## src/rtl/sweep_pkg.sv

```systemverilog
// Shared types and constants for the truth-table sweeper and its benches.
// Exports the sweep FSM state enum, the default input count, and the golden table of f.
// f: S = (~A | C) & (A | B) & (B | C); bit i of F_TRUTH is S for input vector i (A=MSB).
package sweep_pkg;

    typedef enum logic [1:0] {
        IDLE   = 2'd0,
        APPLY  = 2'd1,
        SAMPLE = 2'd2,
        DONE   = 2'd3
    } state_e;

    localparam int N_IN_DEF = 3;

    localparam logic [7:0] F_TRUTH = 8'hAC;

endpackage

```

## src/rtl/truth_table_sweeper_settle_timer.sv

```systemverilog
// Down-counter that times how long each vector is held before S is sampled.
// Ports: clk/rst (sync, active-high), load_i restarts at SETTLE-1, en_i counts down,
//        expired_o high while the count is zero (the final hold cycle).
module settle_timer #(
    parameter int SETTLE = 1
) (
    input  logic clk,
    input  logic rst,
    input  logic load_i,
    input  logic en_i,
    output logic expired_o
);

    localparam int CW = (SETTLE > 1) ? $clog2(SETTLE) : 1;

    logic [CW-1:0] cnt_q;
    logic [CW-1:0] cnt_d;

    // Loaded on the edge that enters APPLY, so the first APPLY cycle already
    // sees SETTLE-1 and the hold lasts exactly SETTLE cycles.
    always_comb begin
        cnt_d = cnt_q;
        if (load_i) begin
            cnt_d = CW'(SETTLE - 1);
        end else if (en_i && (cnt_q != '0)) begin
            cnt_d = cnt_q - CW'(1);
        end
    end

    always_ff @(posedge clk) begin
        if (rst) begin
            cnt_q <= '0;
        end else begin
            cnt_q <= cnt_d;
        end
    end

    assign expired_o = (cnt_q == '0);

endmodule

```

## src/rtl/truth_table_sweeper.sv

```systemverilog
// Sweeps every input vector of an external combinational function, captures S
// per vector into a truth-table word, and compares it against a golden table.
// Ports: start (sampled in IDLE), s_in (S of the DUT), vec_out (A=MSB..C=LSB),
//        busy/done status, table_out/mismatch_cnt/pass results held until next start.
module truth_table_sweeper
    import sweep_pkg::*;
#(
    parameter int                      N_IN     = N_IN_DEF,
    parameter int                      SETTLE   = 1,
    parameter logic [(2**N_IN)-1:0]    EXPECTED = F_TRUTH
) (
    input  logic                   clk,
    input  logic                   rst,
    input  logic                   start,
    input  logic                   s_in,
    output logic [N_IN-1:0]        vec_out,
    output logic                   busy,
    output logic                   done,
    output logic [(2**N_IN)-1:0]   table_out,
    output logic [N_IN:0]          mismatch_cnt,
    output logic                   pass
);

    localparam int NVEC = 2**N_IN;
    localparam int CW   = N_IN + 1;

    state_e            state_q;
    state_e            state_d;
    logic [N_IN-1:0]   idx_q;
    logic [NVEC-1:0]   table_q;
    logic [CW-1:0]     cnt_q;
    logic              pass_q;

    logic              tmr_load;
    logic              tmr_expired;
    logic              last_vec;
    logic              miss;

    assign last_vec = (idx_q == N_IN'(NVEC - 1));
    assign miss     = (s_in != EXPECTED[idx_q]);

    settle_timer #(
        .SETTLE (SETTLE)
    ) u_settle_timer (
        .clk       (clk),
        .rst       (rst),
        .load_i    (tmr_load),
        .en_i      (state_q == APPLY),
        .expired_o (tmr_expired)
    );

    // State register
    always_ff @(posedge clk) begin
        if (rst) begin
            state_q <= IDLE;
        end else begin
            state_q <= state_d;
        end
    end

    // Next-state logic; the timer is reloaded on every transition into APPLY
    always_comb begin
        state_d  = state_q;
        tmr_load = 1'b0;
        case (state_q)
            IDLE: begin
                if (start) begin
                    state_d  = APPLY;
                    tmr_load = 1'b1;
                end
            end
            APPLY: begin
                if (tmr_expired) begin
                    state_d = SAMPLE;
                end
            end
            SAMPLE: begin
                if (last_vec) begin
                    state_d = DONE;
                end else begin
                    state_d  = APPLY;
                    tmr_load = 1'b1;
                end
            end
            DONE: begin
                state_d = IDLE;
            end
            default: begin
                state_d = IDLE;
            end
        endcase
    end

    // Capture and compare. pass is resolved on the last SAMPLE edge so it is
    // already valid during DONE and then simply holds.
    always_ff @(posedge clk) begin
        if (rst) begin
            idx_q   <= '0;
            table_q <= '0;
            cnt_q   <= '0;
            pass_q  <= 1'b0;
        end else begin
            case (state_q)
                IDLE: begin
                    if (start) begin
                        idx_q   <= '0;
                        table_q <= '0;
                        cnt_q   <= '0;
                        pass_q  <= 1'b0;
                    end
                end
                SAMPLE: begin
                    table_q[idx_q] <= s_in;
                    cnt_q          <= cnt_q + CW'(miss);
                    if (last_vec) begin
                        pass_q <= (cnt_q == '0) && !miss;
                    end else begin
                        idx_q <= idx_q + N_IN'(1);
                    end
                end
                default: begin
                end
            endcase
        end
    end

    // Outputs
    always_comb begin
        vec_out = '0;
        busy    = 1'b0;
        done    = 1'b0;
        case (state_q)
            APPLY, SAMPLE: begin
                vec_out = idx_q;
                busy    = 1'b1;
            end
            DONE: begin
                busy = 1'b1;
                done = 1'b1;
            end
            default: begin
            end
        endcase
    end

    assign table_out    = table_q;
    assign mismatch_cnt = cnt_q;
    assign pass         = pass_q;

endmodule

```

## config.mk

```make
export PLATFORM = ihp-sg13g2
export DESIGN_NAME = truth_table_sweeper
export DESIGN_NICKNAME = d
export VERILOG_FILES = /design/src/rtl/sweep_pkg.sv /design/src/rtl/truth_table_sweeper_settle_timer.sv /design/src/rtl/truth_table_sweeper.sv
export SDC_FILE = /design/constraint.sdc
export NUM_CORES = 1
export LEC_CHECK = 0
export ABC_AREA = 1
export BUFFER_PORTS_ARGS = -buffer_cell sg13g2_buf_1
export CORE_UTILIZATION = 40
export CTS_CLUSTER_DIAMETER = 80
export DETAILED_ROUTE_END_ITERATION = 10
export PLACE_DENSITY = 0.64
export REMOVE_ABC_BUFFERS = 1
export SKIP_CTS_REPAIR_TIMING = 1
export SYNTH_ARGS = -nofsm -noshare
export SYNTH_HDL_FRONTEND = slang
export SYNTH_SLANG_ARGS = --single-unit
```

## constraint.sdc

```tcl
create_clock -name clk -period 0.8 [get_ports clk]
set_input_delay 0.16 -clock clk [delete_from_list [all_inputs] [get_ports clk]]
set_output_delay 0.16 -clock clk [all_outputs]
set_load 0.02 [all_outputs]
```

==> results.ini <==
[run_status]
status = complete, but fails checks
violations = setup timing

[clocking]
cts_buffers = 5
clock_latency_ps = 190
cts_sinks = 20
clockBufferDepth = 2
htreeDepth = 2
clockRootBuffer = buf_4
clk_pin_slew_worst_paths_ps = 40
cts_tree = built

[power_and_ir_drop]
switching_share_pct = 17.0
power.total_w = 0.00202
power.density_mw_per_mm2 = 696
comb_power_share_pct = 9.6
leakagePower_nw = 129
switching_power_w = 0.000343
seqPwrFrac_pct = 68.0
vdd_drop_max_mv = 7.41
clock_power_share_pct = 22.4
p_int_w = 0.00168

[place]
dp_slack_ps = -159
globalplace.congestion = 0.470
dp.cells = 214
portBuffers = 21
place_hpwl_um = 3270

[logic_synthesis]
synthSimpleGateAreaFrac_pct = 30.4
synth_mux_area_share_pct = 0
ys_ff_latch = 20
synth_comb_area_leader = simple AND/OR/NAND/NOR gates
synth_compound_area_share_pct = 11.1
yosys_warnings = 1
synth_top_area_cell = dfrbpq_1
synth_cell_type_count = 23
synthTopCellsByCount = 28 x nand2_1, 20 x dfrbpq_1, 19 x nor2_1, 16 x a21oi_1, 11 x inv_1
synth_ff_type = dfrbpq_1
ys_seq_area_share_pct = 49.7
ys_top_cells_by_area = dfrbpq_1 50%, nand2_1 10%, a21oi_1 7.4%
synthXorXnorAreaFrac_pct = 0.737
synth_top_area_share_pct = 49.7
netlist_area_mm2 = 0.00197
syn_avg_cell_area_um2 = 14.4
synthCells = 137
yosysMostFrequentCell = nand2_1

[timing]
tns_ps = -2310
fanout_violations = 0
fin_crit_sh_pct = 129
slew_headroom_pct = 92.3
rsz0062_at_grt = true
finClkSkew_ps = 6.01
finalCriticalPeriod_ps = 1030
fmax_mhz = 969
finalSetupViolations = 25
setup_slack_ps = -232
final_max_slew_viol_count = 0
holdWs_ps = 230
worstMarginPinSlew_ps = 194
finalHoldViolCount = 0

[critical_path]
crit_required_ps = 640
cp-end-kind = output port
cp_common_cell = nor2_2
crit_chain = inv_4 > buf_8 > nor2_2 > nor2_2 > nor2_2 > buf_8
setup.worst_path.class = flip-flop to output port
cpMaxStageDelayCell = dfrbpq_2
crit_fanout = 4
worstPathArrival_ps = 870
max_stage_delay_ps = 220
worstSetupStartpointType = flip-flop
path_delay_family = simple AND/OR/NAND/NOR gates
crit_buf_inv = 3

[route]
drt_first_pass_iters = 4
drc_errors = 0
wl_per_cell_um = 19.3
num_vias = 1172
vias_per_cell = 5.19
drt_iter0_markers = 115
drt_wl_total_um = 4370
postRouteAntennaNets = 0

[floorplan]
num_tap_cells = 0
dieArea_mm2 = 0.0111
die_h_um = 105
io_pins = 22
die_x_um = 105
start_util_pct = 41.6
rows = 18
core_mm2 = 0.00474

[hold_path]
hold_path_class = input pin to flip-flop

[job]
maxCapViolations = 0

[global_routing]
grt_max_degree = 9
track_usage_pct = 5.51
use_metal3_pct = 8.15
global_route.usage.metal2_pct = 14.7
top_usage_layer = Metal2
gr-total-overflow = 0
grt_antenna_before_repair = 0
grt.metal4_usage_pct = 0
grt_pass1_wl_um = 6450
grt_pass1_vias = 1084

[final_layout]
antennaDiodeCount = 0
drive_gt1_share_pct = 29.6
area_growth_pct = 47.3
nets = 232
instances_no_fill = 226

[through the flow]
step	instance area [um2]	utilization, %
detailed placement	2530	53.5
global placement	2530	53.5
global route	2900	61.3
CTS	2610	55.0
floorplan	2050	-
finish	2900	61.3
[kinds of logic after synthesis]
kind of cell           after synthesis
other                                1
flip-flops                          20
AND/OR/NAND/NOR                     74
buffers and inverters               17
XOR/XNOR                             1
AO/OA/AOI/OAI                       24
[placed cells by master (no fill, tap or decap)]
master / netlist / final
a21oi_1: 16 / 13
a21oi_2: 0 / 3
a22oi_1: 1 / 1
and2_1: 1 / 1
and3_1: 1 / 1
buf_1: 1 / 47
buf_2: 1 / 12
buf_4: 0 / 7
buf_8: 0 / 7
dfrbpq_1: 20 / 18
dfrbpq_2: 0 / 2
inv_1: 11 / 9
inv_2: 1 / 3
inv_4: 2 / 2
nand2_1: 28 / 18
nand2_2: 1 / 11
nand2b_1: 1 / 1
nand3_1: 7 / 7
nand3b_1: 1 / 1
nor2_1: 19 / 10
nor2_2: 2 / 11
nor2b_1: 6 / 1
nor2b_2: 0 / 5
nor3_1: 7 / 3
nor3_2: 0 / 4
o21ai_1: 7 / 7
tiehi: 1 / 20
xnor2_1: 1 / 1
[sequential cells by signal, summed over array words and instances, names as in the netlist, named ones only]
register	cells
state_q	2
u_settle_timer.cnt_q	1
mismatch_cnt	4
pass	1
table_out	8
idx_q	3
[path summary, 6_finish.rpt]
| path | from | end | slack [ps] | cells past startpoint |
|---|---|---|---|---|
| worst min register to register | table_out[0]$_SDFFE_PP0P_ | table_out[0]$_SDFFE_PP0P_ | 290 | 2 |
| worst max register to register | state_q[1]$_SDFFE_PP0P_ | flip-flop | -140 | 8 |
| worst min-delay path | rst | state_q[0]$_SDFFE_PP0P_ | 230 | 2 |
| worst max-delay path | state_q[0]$_SDFFE_PP0P_ | vec_out[2] | -230 | 6 |
[per-layer routing]
metal   routed length (um)  share of wire, %  vias to the layer above
Metal1                   -                 -                      615
Metal2                2500                57                      518
Metal3                1670                38                       39
Metal4                 201               4.6                        0
Metal5                   0                 0                        -
[power by group through the flow]
stage                     clock network (W)  registers, W  logic (W)
final                              0.000452       0.00137   0.000194
after global placement                    0       0.00139   0.000146
after global routing               0.000514       0.00137   0.000210
after detailed placement                  0       0.00139   0.000150
after floorplan                           0       0.00139  0.0000669
after CTS                          0.000471       0.00137   0.000151
[area by class of cell]
| class | count | area [um2] |
|---|---|---|
| Clock buffer | 5 | 72.6 |
| Tie cell | 20 | 145 |
| Timing Repair Buffer | 68 | 644 |
| Sequential cell | 20 | 983 |
| Inverter | 14 | 92.5 |
| Fill cell | 262 | 1830 |
| Multi-Input combinational cell | 99 | 965 |
[worst register-to-register path: stages (launching register included)]
cell and delay [ps]:
dfrbpq_2 220, inv_4 40, a21oi_1 170, inv_1 110, nand2_1 70, nand2_1 60
nor2_1 60, nand2_1 60, nand2_1 40
(Power assumes the default switching activity.)
